### src/rtl/c432_irq_pkg.sv
// Shared types and constants for the c432 interrupt sequencer.
// Optional ack timeout is enabled by defining IRQ_ACK_TIMEOUT_EN.
package c432_irq_pkg;

    localparam int NCH_DEF = 9;
    localparam int CHW     = 4;

    localparam logic [1:0] BUS_A = 2'd0;
    localparam logic [1:0] BUS_B = 2'd1;
    localparam logic [1:0] BUS_C = 2'd2;

    typedef enum logic [1:0] {
        IDLE,
        RESOLVE,
        PRESENT,
        SERVICE
    } state_t;

endpackage

### src/rtl/c432_prio_resolve.sv
// 27-channel priority resolver: bus A over B over C, lower index first.
// Purely combinational so it can be replaced by the optimised netlist.
module c432_prio_resolve
    import c432_irq_pkg::*;
#(
    parameter int NCH = NCH_DEF
) (
    input  logic [NCH-1:0] ma,
    input  logic [NCH-1:0] mb,
    input  logic [NCH-1:0] mc,
    output logic           found,
    output logic [1:0]     bus,
    output logic [CHW-1:0] chan
);

    // Scan lowest priority first so later hits override earlier ones.
    always_comb begin
        found = 1'b0;
        bus   = BUS_A;
        chan  = '0;
        for (int i = NCH - 1; i >= 0; i--) begin
            if (mc[i]) begin
                found = 1'b1;
                bus   = BUS_C;
                chan  = CHW'(i);
            end
        end
        for (int i = NCH - 1; i >= 0; i--) begin
            if (mb[i]) begin
                found = 1'b1;
                bus   = BUS_B;
                chan  = CHW'(i);
            end
        end
        for (int i = NCH - 1; i >= 0; i--) begin
            if (ma[i]) begin
                found = 1'b1;
                bus   = BUS_A;
                chan  = CHW'(i);
            end
        end
    end

endmodule

### src/rtl/c432_irq_sequencer.sv
// Interrupt sequencer: pending capture, priority resolve, valid/ack, EOI.
// Define IRQ_ACK_TIMEOUT_EN to add the ack timeout and tmo_flag output.
module c432_irq_sequencer
    import c432_irq_pkg::*;
#(
    parameter int NCH = NCH_DEF
`ifdef IRQ_ACK_TIMEOUT_EN
    ,
    parameter int TMO_W = 8
`endif
) (
    input  logic           clk,
    input  logic           rst,
    input  logic [NCH-1:0] req_a,
    input  logic [NCH-1:0] req_b,
    input  logic [NCH-1:0] req_c,
    input  logic [NCH-1:0] en,
    output logic           irq_valid,
    output logic [1:0]     irq_bus,
    output logic [CHW-1:0] irq_chan,
    input  logic           irq_ack,
    input  logic           eoi,
    output logic           busy,
`ifdef IRQ_ACK_TIMEOUT_EN
    output logic           tmo_flag,
`endif
    output logic           pend_any
);

    state_t state, nstate;

    logic [NCH-1:0] pend_a, pend_b, pend_c;
    logic [NCH-1:0] ma, mb, mc;
    logic [NCH-1:0] sel;
    logic [NCH-1:0] clr_a, clr_b, clr_c;
    logic           found;
    logic [1:0]     wbus;
    logic [CHW-1:0] wchan;
    logic           take;
    logic           tmo_hit;

    assign ma       = pend_a & en;
    assign mb       = pend_b & en;
    assign mc       = pend_c & en;
    assign pend_any = |{ma, mb, mc};

    assign take = (state == PRESENT) && irq_ack;
    assign sel  = {{(NCH-1){1'b0}}, 1'b1} << irq_chan;

    assign clr_a = (take && irq_bus == BUS_A) ? sel : '0;
    assign clr_b = (take && irq_bus == BUS_B) ? sel : '0;
    assign clr_c = (take && irq_bus == BUS_C) ? sel : '0;

    c432_prio_resolve #(
        .NCH (NCH)
    ) u_res (
        .ma    (ma),
        .mb    (mb),
        .mc    (mc),
        .found (found),
        .bus   (wbus),
        .chan  (wchan)
    );

    // A request on the same cycle as its ack keeps the bit set.
    always_ff @(posedge clk or posedge rst) begin
        if (rst) begin
            pend_a <= '0;
            pend_b <= '0;
            pend_c <= '0;
        end else begin
            pend_a <= (pend_a & ~clr_a) | req_a;
            pend_b <= (pend_b & ~clr_b) | req_b;
            pend_c <= (pend_c & ~clr_c) | req_c;
        end
    end

`ifdef IRQ_ACK_TIMEOUT_EN
    logic [TMO_W-1:0] tmo_cnt;

    assign tmo_hit = (state == PRESENT) && !irq_ack && (&tmo_cnt);

    always_ff @(posedge clk or posedge rst) begin
        if (rst) begin
            tmo_cnt  <= '0;
            tmo_flag <= 1'b0;
        end else begin
            if (state == RESOLVE) begin
                tmo_cnt <= '0;
            end else if (state == PRESENT && !irq_ack) begin
                tmo_cnt <= tmo_cnt + 1'b1;
            end
            if (tmo_hit) begin
                tmo_flag <= 1'b1;
            end
        end
    end
`else
    assign tmo_hit = 1'b0;
`endif

    always_comb begin
        nstate = state;
        unique case (state)
            IDLE:    if (pend_any) nstate = RESOLVE;
            RESOLVE: nstate = found ? PRESENT : IDLE;
            PRESENT: begin
                if (take)         nstate = SERVICE;
                else if (tmo_hit) nstate = IDLE;
            end
            SERVICE: if (eoi) nstate = IDLE;
        endcase
    end

    always_ff @(posedge clk or posedge rst) begin
        if (rst) begin
            state    <= IDLE;
            irq_bus  <= BUS_A;
            irq_chan <= '0;
        end else begin
            state <= nstate;
            if (state == RESOLVE && found) begin
                irq_bus  <= wbus;
                irq_chan <= wchan;
            end
        end
    end

    assign irq_valid = (state == PRESENT);
    assign busy      = (state != IDLE);

endmodule
### config.mk
export PLATFORM = asap7
export DESIGN_NAME = c432_irq_sequencer
export DESIGN_NICKNAME = d
export VERILOG_FILES = /design/src/rtl/c432_irq_pkg.sv /design/src/rtl/c432_prio_resolve.sv /design/src/rtl/c432_irq_sequencer.sv
export SDC_FILE = /design/constraint.sdc
export NUM_CORES = 1
export LEC_CHECK = 0
export BUFFER_PORTS_ARGS = -buffer_cell BUFx2_ASAP7_75t_R
export CORE_MARGIN = 3
export CORE_UTILIZATION = 45
export CORNER = TC
export CTS_CLUSTER_SIZE = 16
export DETAILED_ROUTE_END_ITERATION = 8
export HOLD_SLACK_MARGIN = 5.0
export PLACE_DENSITY = 0.8
export SYNTH_ARGS = -nofsm -noshare
export SYNTH_HDL_FRONTEND = slang
export SYNTH_HIERARCHICAL = 1
export SYNTH_MINIMUM_KEEP_SIZE = 0
export SYNTH_SLANG_ARGS = --single-unit
### constraint.sdc
# times in ps, capacitances in fF
create_clock -name clk -period 790 [get_ports clk]
set_input_delay 158 -clock clk [delete_from_list [all_inputs] [get_ports clk]]
set_output_delay 158 -clock clk [all_outputs]
set_load 2 [all_outputs]
* After elaboration in Yosys (flattened, before gate mapping)
Index checks and enable logic that the tools add are counted.
** Word-level totals
- Bits of input ports :: 40
- Output and inout bits :: 9
- Word-level logic and storage cells :: 126
- Register bits after elaboration :: 35
** Cells by class
- Shift-type cells :: 1
- Reduce and logical (&&, ||, !) cells :: 10
- Equal/unequal tests :: 8
- Muxes and demuxes :: 89
- Bitwise gates (word level) :: 12
** Operators by type and width (count)
- $mux W4 :: 27
- $mux W2 :: 31
- $and A9 B9 Y9 :: 6
- $mux W1 :: 27
- $mux W9 :: 3
- $not A9 Y9 :: 3
- $or A9 B9 Y9 :: 3
- $reduce_or A27 Y1 :: 1
- $shl A1 B4 Y9 const A :: 1
- $pmux W2 S4 :: 1
- $eq A2 B2 Y1 const B :: 3
- $logic_and A1 B1 Y1 :: 5
- $eq A2 B1 Y1 const B :: 2
- $logic_not A2 Y1 :: 2
- $ne A2 B2 Y1 const B :: 2
- $reduce_and A3 Y1 :: 1
- $ne A2 B1 Y1 const B :: 1
- $reduce_bool A2 Y1 :: 1

* Longest topological paths before layout
Gate-level depths: netlist (run 1).
- Depth after elaboration :: 30
- Mapped depth :: 11
- Depth with buffers taken out :: 10

* Modules after synthesis
The synthesis (run 1) kept the hierarchy.
** By module, submodules not included
- c432_irq_sequencer :: area an instance 27.338 um2, instances 1, seq. area each 13.268 um2, cells an instance 209
- c432_prio_resolve :: area an instance 5.701 um2, instances 1, seq. area each 0.000 um2, cells an instance 66

* Least setup slack after synthesis (run 1)
OpenSTA, ideal clock, no wires.
- Path kind :: input to output
- Start point :: in en[0]
- End point :: out pend_any
- Data required time :: 632.0 ps
- Stages :: 4
- Data arrival time :: 309.2 ps
- Slack :: 322.8 ps
- Cell sequence :: AO22x1 OR5x1 OR3x1 OR5x2
** Between the ends
- Word-level cells in the longest chain between the ends :: 2
- Elaborated cells between the ends (all ways) :: 4
** Ends and longest elaborated chain
- start: declaration :: line c432_irq_sequencer.sv:17 : input logic [NCH-1:0] en,
- $and A9 B9 Y9 (on tied branches) :: line c432_irq_sequencer.sv:42, c432_irq_sequencer.sv:43, c432_irq_sequencer.sv:44
- $reduce_or A27 Y1 * :: line c432_irq_sequencer.sv:45 : assign pend_any = |{ma, mb, mc};
- end: declaration :: line c432_irq_sequencer.sv:27 : output logic pend_any
Every way passes the cells marked *; elsewhere a longest branch is shown, timed or not.

* Worst setup path in the final report (run 1)
- Start point :: in en[6]
- End point :: out pend_any
The elaborated chain is that of the path after synthesis.

==> key figures, run 1 <==
Outcome
  – Result of the run: complete, no violations

Critical path
  – Critical Path, Cell by Cell: BUFx2, AO22x1, OR5x1, OR3x1, OR5x2, BUFx2
  – Delay-heaviest family, CP: simple AND/OR/NAND/NOR gates
  – Reg-to-reg endpoint: irq_chan[0]$_DFFE_PP0P_
  – Maximum fanout along the worst path: 5
  – Reg-to-reg setup timing slack: roughly 430 ps
  – Sort of element at the end of the critical path: output port
  – Reg2reg path depth: 9
  – Kind of critical path: primary input to output port
  – Endpoint arrival time on the critical path: 357 ps
  – Data required time at the worst endpoint: 632 ps
  – Critical register-to-register path startpoint: pend_b[5]$_DFF_PP0_
  – Delay contributed by the slowest stage of the critical path: 47 ps
  – WP buf/inv: 2
  – Critical Path Start Type: primary input
  – Slowest stage cell on the critical path: OR5x2
  – Cell occurring most often along the worst timing path: BUFx2

Drt
  – Drt first pass iters: 4
  – Number of DRC markers in iteration 0: 38
  – Remaining design rule violation count: 0
  – Wire per inst: 1.92 um
  – Wire length reported by the detailed router: ~800 um
  – Residual antenna-violating net count after detailed routing: 0
  – Total via count after detailed routing: between 2000 and 3000
  – Via density: 6.32

Place
  – Placed Instance Area: 39.4 um2
  – Post-place setup slack: 275 ps
  – Routability cong.: 0.543
  – Port bufs: between 40 and 50
  – # placed instances: between 400 and 500
  – Detail Placement HPWL: 660 um

STA
  – Post-route worst setup slack: 275 ps
  – Final hold slack: 68.9 ps
  – Maximum frequency from static timing analysis: 1.94 GHz
  – Slew @ Worst Pin: 121 ps
  – Endpoints failing setup: 0
  – Setup repair after global routing missed its margin: false
  – Hold violation count in the final report: 0
  – Worst-case headroom to the max-slew limit: 0.622
  – Final Max Slew Viols: 0
  – Clock period minus final worst setup slack: 515 ps
  – Ratio of final minimum period to clock period: 0.652
  – Skew final: ~3.8 ps
  – TNS Setup: 0 ps

Global routing
  – First-pass GRT wire length: 1240 um
  – Overall overflow remaining after global route: 0
  – Maximum number of pins on one net before global-route repair: 36
  – Number of global-route vias before repair: 2469
  – Global-route usage over all layers: 0.0460

CTS
  – Largest buffer count on any clock path: 2
  – Post-CTS setup-driven buffer insertion count: 0
  – Clock latency of the later-clocked register in the worst-skew pair: 51 ps
  – Gates resized, CTS repair: 0
  – Number of H-tree branching levels: 2
  – CTS sink count: 35
  – TritonCTS buffer count: 5
  – CTS Root Buffer Type: BUFx2
  – Clock transition at path regs: 29 ps
  – Hold-fix buffers, CTS: 0
  – Clock tree from TritonCTS: built

Pwr
  – Worst vdd ir: 1.23 mV
  – Post-layout power: ~0.17 mW
  – Lkg Pwr: 27.2 nW
  – Power density over the cells: 4160 nW/um2

Floorplanning
  – I/O Pins: 49
  – Vertical die dimension: 14.6 um
  – Die Area: 212 um2
  – Number of rows created at floorplan: 30
  – Core region area: 69.1 um2
  – Die X-Extent: 14.6 um
  – Initial standard-cell utilization of the core: 0.478

Worst hold path
  – Path class of the lowest-slack min-delay path: flip-flop to flip-flop
  – Beginning of the worst hold path: pend_c[1]$_DFF_PP0_
  – Hold Crit Endpoint: pend_c[1]$_DFF_PP0_
  – Hold Path Depth: 2

Layout
  – Share of layout cells above drive strength 1: 0.289
  – Net count of the finished layout: 398
  – Filler cell count: 413
  – Diode count: 0
  – Register Area: around 13 um2
  – Utilization after layout: 0.576
  – Non-filler instance count after layout: 417
  – Total area of multi-input combinational cells: 17.0 um2
  – Layout overhead on the synthesized area: 20.4%
  – Post-route cell area: between 30 and 40 um2

Logic synthesis
  – Number of instances in the synthesized netlist: about 280
  – Number of different library cells in the post-synthesis netlist: 23
  – Library cell occupying the most area in the post-synthesis netlist: DFFASRHQNx1
  – Flip-flop and latch count after synthesis: 35
  – Top area cells in the synthesized netlist: DFFASRHQNx1 (40%), NAND2x1 (9.5%), AO21x1 (9.0%), AND2x2 (7.9%), INVx1 (6.1%)
  – Post-synth ARST share: 1.00
  – Post-Synthesis Cell Area: between 30 and 40 um2
  – Proportion of netlist area held by the largest area contributor: 0.402
  – Top flip-flop cell by instance count after synthesis: DFFASRHQNx1
  – Number of warnings issued by yosys: 33
  – Synth Area per Inst: roughly 0.12 um2
  – Sequential-to-total area share from yosys stat: 0.402

Job
  – Max-cap violation count: 0
[state kept, by name, summed over array words and instances (netlist names)]
signal / count
irq_chan: 4
pend_b: 9
pend_a: 9
pend_c: 9
irq_bus: 2
state: 2
[Yosys cell counts, types with 6 or more instances]
| cell type | n |
|---|---|
| AND3x1 | 10 |
| OA21x2 | 8 |
| OR4x1 | 10 |
| BUFx2 | 7 |
| NOR2x1 | 13 |
| OR3x1 | 17 |
| DFFASRHQNx1 | 35 |
| INVx1 | 46 |
| AND2x2 | 30 |
| AOI21x1 | 6 |
| NAND2x1 | 36 |
| AO21x1 | 34 |
[power breakdown]
group	internal [mW]	switching (mW)
logic	0.0321	0.0394
clock network	0.00774	0.0161
registers	0.0578	0.0124
[how the worst max path moves through the flow]
stage | startpoint | slack (ps) | to | depth (start not counted)
after floorplan | en[0] | 323 | pend_any | 4
after global placement | en[6] | 276 | pend_any | 6
after detailed placement | en[6] | 275 | pend_any | 6
after CTS | en[6] | 274 | pend_any | 6
after global routing | en[6] | 270 | pend_any | 6
final | en[6] | 275 | pend_any | 6
[final cells by class]
cell class / count / area share
clock buffer: 6 / 0.0110
tie: 35 / 0.0385
tap: 60 / 0.0440
multi-input combinational: 182 / 0.427
sequential: 35 / 0.333
inverter: 50 / 0.0564
timing repair buffer: 49 / 0.0901
[cells in the final DEF (no fill, tap or decap), types with 8 or more instances in the layout]
cell	instances
BUFx2	54
INVx1	46
NAND2x1	36
DFFASRHQNx1	35
TIEHIx1	35
AO21x1	34
AND2x2	30
OR3x1	17
NOR2x1	13
OR4x1	10
AND3x1	10
OA21x2	8
[layer usage]
layer,wire (um),global-route usage,vias to the layer above
M7,0,0,-
M6,0,0,0
M5,64,0.0241,2
M4,129,0.0333,33
M3,330,0.0800,167
M2,277,0.0908,1409
M1,-,-,1026
[tightest hold or removal path, stage by stage, from the launching register on]
cell	delay, ps
DFFASRHQNx1	56
INVx1	10
AO21x1	21
[cell families (layout without fill, tap and decap cells)]
| logic type | Yosys count | after routing | synth area share |
|---|---|---|---|
| other | 1 | 35 | 0.00132 |
| buffers and inverters | 57 | 105 | 0.0834 |
| DFF | 35 | 35 | 0.402 |
| and+or+nand+nor | 127 | 127 | 0.347 |
| AOI/OAI and AO/OA | 55 | 55 | 0.167 |
(Power assumes the default switching activity.)
==> run 2, diff against run 1 <==
--- a/config.mk
+++ b/config.mk
@@ -12,7 +12,7 @@
 export CTS_CLUSTER_SIZE = 16
 export DETAILED_ROUTE_END_ITERATION = 8
 export HOLD_SLACK_MARGIN = 5.0
-export PLACE_DENSITY = 0.8
+export PLACE_DENSITY = 0.83
 export SYNTH_ARGS = -nofsm -noshare
 export SYNTH_HDL_FRONTEND = slang
 export SYNTH_HIERARCHICAL = 1
==> constraint.sdc (replaced) <==
# times in ps, capacitances in fF
create_clock -name clk -period 420 [get_ports clk]
set_input_delay 84 -clock clk [delete_from_list [all_inputs] [get_ports clk]]
set_output_delay 84 -clock clk [all_outputs]
set_load 2 [all_outputs]
==> run 2 against run 1 <==
Against the previous run: clock power rose by 87%; critical endpoint unchanged; via count is 1.0% lower; critical path type is now flip-flop to output port; cell area is the same.
==> key figures, run 2 (synthesis gave the netlist of run 1 again) <==
Critical path
  – Critical register-to-register path startpoint: pend_b[5]$_DFF_PP0_
  – Data required time at the worst endpoint: ~340 ps
  – Endpoint arrival time on the critical path: 306 ps
  – Worst setup path startpoint: pend_c[6]$_DFF_PP0_
  – Slowest stage cell on the critical path: DFFASRHQNx1
  – Critical Path Start Type: flip-flop
  – Critical Path, Cell by Cell: INVx2, AO22x1, OR5x1, OR3x1, OR5x2, BUFx2
  – Sort of element at the end of the critical path: output port
  – Maximum fanout along the worst path: 3
  – Kind of critical path: flip-flop to output port
  – Delay contributed by the slowest stage of the critical path: 63 ps
  – Reg2reg path depth: 9

STA
  – TNS Setup: 0 ps
  – Maximum frequency from static timing analysis: 2.56 GHz
  – Skew final: 4.37 ps
  – Clock period minus final worst setup slack: 390 ps
  – Endpoints failing setup: 0
  – Final Max Slew Viols: 0
  – Worst-case headroom to the max-slew limit: 0.516
  – Hold violation count in the final report: 0
  – Slew @ Worst Pin: ~150 ps
  – Setup repair after global routing missed its margin: false
  – Ratio of final minimum period to clock period: 0.930

Drt
  – Total via count after detailed routing: about 2600
  – Wire length reported by the detailed router: 803 um
  – Number of DRC markers in iteration 0: 56
  – Residual antenna-violating net count after detailed routing: 0
  – WL M4: 118 um
  – Remaining design rule violation count: 0
  – Wire per inst: 1.93 um
  – M3 wirelength from detailed routing: 337 um
  – Drt first pass iters: 4
  – Total routed wire length on the M2 layer: 281 um
  – Via density: between 6 and 7

Floorplanning
  – Die X-Extent: around 15 um
  – Number of rows created at floorplan: 30
  – Die Area: 212 um2
  – Initial standard-cell utilization of the core: 0.478
  – Vertical die dimension: approximately 15 um
  – Core region area: 69.1 um2
  – I/O Pins: 49

CTS
  – Gates resized, CTS repair: 0
  – Number of H-tree branching levels: 2
  – Clock latency of the later-clocked register in the worst-skew pair: roughly 51 ps
  – Hold-fix buffers, CTS: 0
  – Post-CTS setup-driven buffer insertion count: 0
  – Clock tree from TritonCTS: built
  – CTS Root Buffer Type: BUFx2
  – Clock transition at path regs: 31 ps
  – CTS sink count: 35
  – Largest buffer count on any clock path: 2
  – TritonCTS buffer count: 5

Place
  – Detail Placement HPWL: around 680 um
  – Routability cong.: 0.553
  – Port bufs: 48
  – # placed instances: 411

Worst hold path
  – Path class of the lowest-slack min-delay path: primary input to flip-flop
  – Beginning of the worst hold path: req_c[4]
  – Hold Path Depth: 2

Layout
  – Net count of the finished layout: 398
  – Total area of multi-input combinational cells: 17.0 um2
  – Share of layout cells above drive strength 1: 0.289
  – Register Area: 13.3 um2
  – Largest registers in the final layout: pend_a x9, pend_b x9, pend_c x9
  – Layout overhead on the synthesized area: 20.4%
  – Utilization after layout: 0.576
  – Diode count: 0
  – Most frequent standard cell in the layout excluding fill and tap cells: BUFx2
  – Filler cell count: 411
  – Non-filler instance count after layout: 417
  – Most used cells in the layout excluding fill and tap cells: BUFx2 (54), INVx1 (46), NAND2x1 (36), DFFASRHQNx1 (35), TIEHIx1 (35)

Job
  – Max-cap violation count: 0

Global routing
  – Global-route usage over all layers: 0.0457
  – First-pass GRT wire length: 1240 um
  – Number of global-route vias before repair: about 2500
  – Overall overflow remaining after global route: 0
  – Maximum number of pins on one net before global-route repair: 19

Outcome
  – Result of the run: complete, no violations

Pwr
  – Worst vdd ir: about 2.4 mV
  – Lkg Pwr: 27.2 nW
  – Power density over the cells: 7810 nW/um2
run 2: cell counts in the layout (fill, tap and decap cells not counted):
No cell type changed its count.
run 2: path summary, 6_finish.rpt:
check                                     endpoint  slack, ps
min in group asynchronous      pend_b[3]$_DFF_PP0_         64
setup reg to reg           irq_chan[3]$_DFFE_PP0P_         61
setup / recovery                          pend_any         30
hold reg to reg                pend_c[4]$_DFF_PP0_         68
max in group asynchronous  irq_chan[1]$_DFFE_PP0P_        259
hold / removal                 pend_c[4]$_DFF_PP0_         46
run 2: layer usage:
metal	part of all wire	GRT usage	vias to the layer above
M5	0.080	0.0246	0
M7	0	0	-
M6	0	0	0
M4	0.15	0.0300	33
M3	0.42	0.0798	162
M1	-	-	1026
M2	0.35	0.0918	1389
run 2: final cells by class:
class | count | area share
Multi-Input combinational cell | 182 | 0.427
Sequential cell | 35 | 0.333
Timing Repair Buffer | 49 | 0.0901
Inverter | 50 | 0.0564
Tap cell | 60 | 0.0440
Tie cell | 35 | 0.0385
Clock buffer | 6 | 0.0110
run 2: worst max-delay path, delay by kind of cell, from the launching register on:
kind	cells	cell delay, ps
simple gates	3	128
buf+inv	2	36
compound gates	1	27
flops	1	63
run 2: where the power goes:
| part | leakage [nW] | internal [mW] | switching (mW) |
|---|---|---|---|
| logic | 19.8 | 0.0603 | 0.0735 |
| registers | 7.05 | 0.109 | 0.0235 |
| clock network | 0.409 | 0.0146 | 0.0301 |
run 2: through the flow:
stage                     power [mW]  hold slack [ps]  setup WS [ps]  instance area [um2]
after CTS                      0.312             44.9           29.0                 39.8
final                          0.311             45.6           29.6                 39.8
after global placement         0.268             69.6           41.7                 39.4
after floorplan                0.241             67.9           70.4                 34.5
after global routing           0.323             41.0           16.7                 39.8
after detailed placement       0.270             70.1           34.2                 39.4
==> run 3, diff against run 2 <==
--- a/config.mk
+++ b/config.mk
@@ -7,12 +7,11 @@
 export LEC_CHECK = 0
 export BUFFER_PORTS_ARGS = -buffer_cell BUFx2_ASAP7_75t_R
 export CORE_MARGIN = 3
-export CORE_UTILIZATION = 45
+export CORE_UTILIZATION = 40
 export CORNER = TC
 export CTS_CLUSTER_SIZE = 16
 export DETAILED_ROUTE_END_ITERATION = 8
 export HOLD_SLACK_MARGIN = 5.0
-export PLACE_DENSITY = 0.83
 export SYNTH_ARGS = -nofsm -noshare
 export SYNTH_HDL_FRONTEND = slang
 export SYNTH_HIERARCHICAL = 1
==> run 3 against run 2 <==
Against the previous run: register-to-register slack better by 7 ps; sequential share of layout area down 0.098 points; sequential power about the same; non-clock buffer count unchanged; sequential cell count unchanged; wire length up 4.1%; first-iteration DRC count down 14%; utilization down 6.4 points; hold slack worse by 0.14 ps; cell area up 0.29%; via count down 2.0%; clock skew down 0.43 ps.
==> key figures, run 3 (synthesis gave the netlist of run 1 again) <==
Outcome
  – Result of the run: complete, no violations

CTS
  – Clock tree from TritonCTS: built
  – CTS sink count: 35
  – Hold-fix buffers, CTS: 0
  – CTS Root Buffer Type: BUFx2
  – TritonCTS buffer count: 5
  – Gates resized, CTS repair: 0
  – Number of H-tree branching levels: 2
  – Clock latency of the later-clocked register in the worst-skew pair: 51 ps
  – Post-CTS setup-driven buffer insertion count: 0
  – Clock transition at path regs: 30 ps
  – Largest buffer count on any clock path: 2

Layout
  – Layout overhead on the synthesized area: 20.8%
  – Largest registers in the final layout: pend_a x9, pend_b x9, pend_c x9
  – Filler cell count: 480
  – Share of layout cells above drive strength 1: 0.289
  – Net count of the finished layout: 398
  – Diode count: 0
  – Most frequent standard cell in the layout excluding fill and tap cells: BUFx2
  – Non-filler instance count after layout: 421
  – Most used cells in the layout excluding fill and tap cells: BUFx2 (54), INVx1 (46), NAND2x1 (36), DFFASRHQNx1 (35), TIEHIx1 (35)

Place
  – Port bufs: 48
  – Detail Placement HPWL: 696 um
  – Routability cong.: 0.539
  – # placed instances: between 400 and 500

STA
  – TNS Setup: 0 ps
  – Worst-case headroom to the max-slew limit: 0.507
  – Clock period minus final worst setup slack: 391 ps
  – Final Max Slew Viols: 0
  – Skew final: 3.93 ps
  – Ratio of final minimum period to clock period: 0.931
  – Slew @ Worst Pin: 158 ps
  – Hold violation count in the final report: 0
  – Maximum frequency from static timing analysis: 2.56 GHz
  – Setup repair after global routing missed its margin: false
  – Endpoints failing setup: 0

Floorplanning
  – I/O Pins: 49
  – Number of rows created at floorplan: 32
  – Die X-Extent: 15.1 um
  – Die Area: 228 um2
  – Core region area: between 70 and 80 um2
  – Initial standard-cell utilization of the core: 0.424
  – Vertical die dimension: 15.1 um

Drt
  – Total via count after detailed routing: 2557
  – Number of DRC markers in iteration 0: 48
  – WL M4: between 100 and 150 um
  – Wire length reported by the detailed router: 836 um
  – Total routed wire length on the M2 layer: between 300 and 400 um
  – Wire per inst: 1.99 um
  – Via density: 6.07
  – Residual antenna-violating net count after detailed routing: 0
  – Remaining design rule violation count: 0
  – Drt first pass iters: 4
  – M3 wirelength from detailed routing: 339 um

Pwr
  – Total net switching power: 0.128 mW
  – Combinational fraction of design power: 0.428
  – Fraction of power consumed by sequential logic: 0.428
  – Sw frac: 0.411
  – Worst vdd ir: 2.88 mV
  – Clock group share of total power: 0.144
  – Lkg Pwr: around 27 nW
  – Internal power: 0.184 mW
  – Power density over the cells: a little under 8000 nW/um2

Critical path
  – Endpoint arrival time on the critical path: just over 300 ps
  – Kind of critical path: flip-flop to output port
  – Sort of element at the end of the critical path: output port
  – Critical Path Start Type: flip-flop
  – Reg2reg path depth: 9
  – Delay contributed by the slowest stage of the critical path: about 63 ps
  – Data required time at the worst endpoint: 336 ps
  – Delay-heaviest family, CP: simple AND/OR/NAND/NOR gates
  – Maximum fanout along the worst path: 3
  – WP buf/inv: 2
  – Number of stages on the worst setup path: 6
  – Critical Path, Cell by Cell: INVx2, AO22x1, OR5x1, OR3x1, OR5x2, BUFx2
  – Slowest stage cell on the critical path: DFFASRHQNx1

Worst hold path
  – Path class of the lowest-slack min-delay path: primary input to flip-flop
  – Hold Path Depth: 2

Global routing
  – Number of global-route vias before repair: 2462
  – Maximum number of pins on one net before global-route repair: 19
  – Global-route usage over all layers: 0.0448
  – Overall overflow remaining after global route: 0
  – First-pass GRT wire length: 1270 um

Job
  – Max-cap violation count: 0
-- run 3: path summary, 6_finish.rpt --
| path | startpoint | to | slack, ps |
|---|---|---|---|
| hold reg to reg | pend_c[4]$_DFF_PP0_ | pend_c[4]$_DFF_PP0_ | 68 |
| hold / removal | req_c[4] | pend_c[4]$_DFF_PP0_ | 45 |
| min in group asynchronous | rst | pend_c[7]$_DFF_PP0_ | 63 |
| setup reg to reg | pend_b[5]$_DFF_PP0_ | irq_chan[3]$_DFFE_PP0P_ | 68 |
| max in group asynchronous | rst | pend_a[2]$_DFF_PP0_ | 256 |
| setup / recovery | pend_c[6]$_DFF_PP0_ | pend_any | 29 |
-- run 3: per-stage QoR --
| stage | worst slack (ps) | area, um2 | utilization | power [mW] | hold slack [ps] |
|---|---|---|---|---|---|
| after global placement | 39.3 | 39.5 | 0.507 | 0.271 | 69.5 |
| after CTS | 26.3 | 39.9 | 0.512 | 0.315 | 43.8 |
| final | 29.0 | 39.9 | 0.512 | 0.312 | 45.5 |
| after floorplan | 70.4 | 34.5 | - | 0.241 | 67.9 |
| after global routing | 14.1 | 39.9 | 0.512 | 0.326 | 39.9 |
| after detailed placement | 36.0 | 39.5 | 0.507 | 0.272 | 69.3 |
-- run 3: area by class of cell --
class | instances | area (um2) | share of cell area
multi-input combinational | 182 | 17.0 | 0.425
sequential | 35 | 13.3 | 0.332
clock buffer | 6 | 0.437 | 0.0110
inverter | 50 | 2.25 | 0.0563
tap | 64 | 1.87 | 0.0468
tie | 35 | 1.53 | 0.0384
timing repair buffer | 49 | 3.59 | 0.0899
-- run 3: routing by layer --
metal  GRT usage  share of wire  up-vias
M7             0              0        -
M6             0              0        0
M5        0.0259          0.083        0
M4        0.0291           0.12       35
M3        0.0735           0.41      130
M2        0.0942           0.39     1366
M1             -              -     1026
-- run 3: power groups by stage --
stage,clock network [mW],registers [mW],logic (mW)
after floorplan,0,0.123,0.117
after global placement,0,0.136,0.135
after detailed placement,0,0.136,0.135
after CTS,0.0458,0.133,0.136
after global routing,0.0488,0.135,0.143
final,0.0449,0.133,0.133
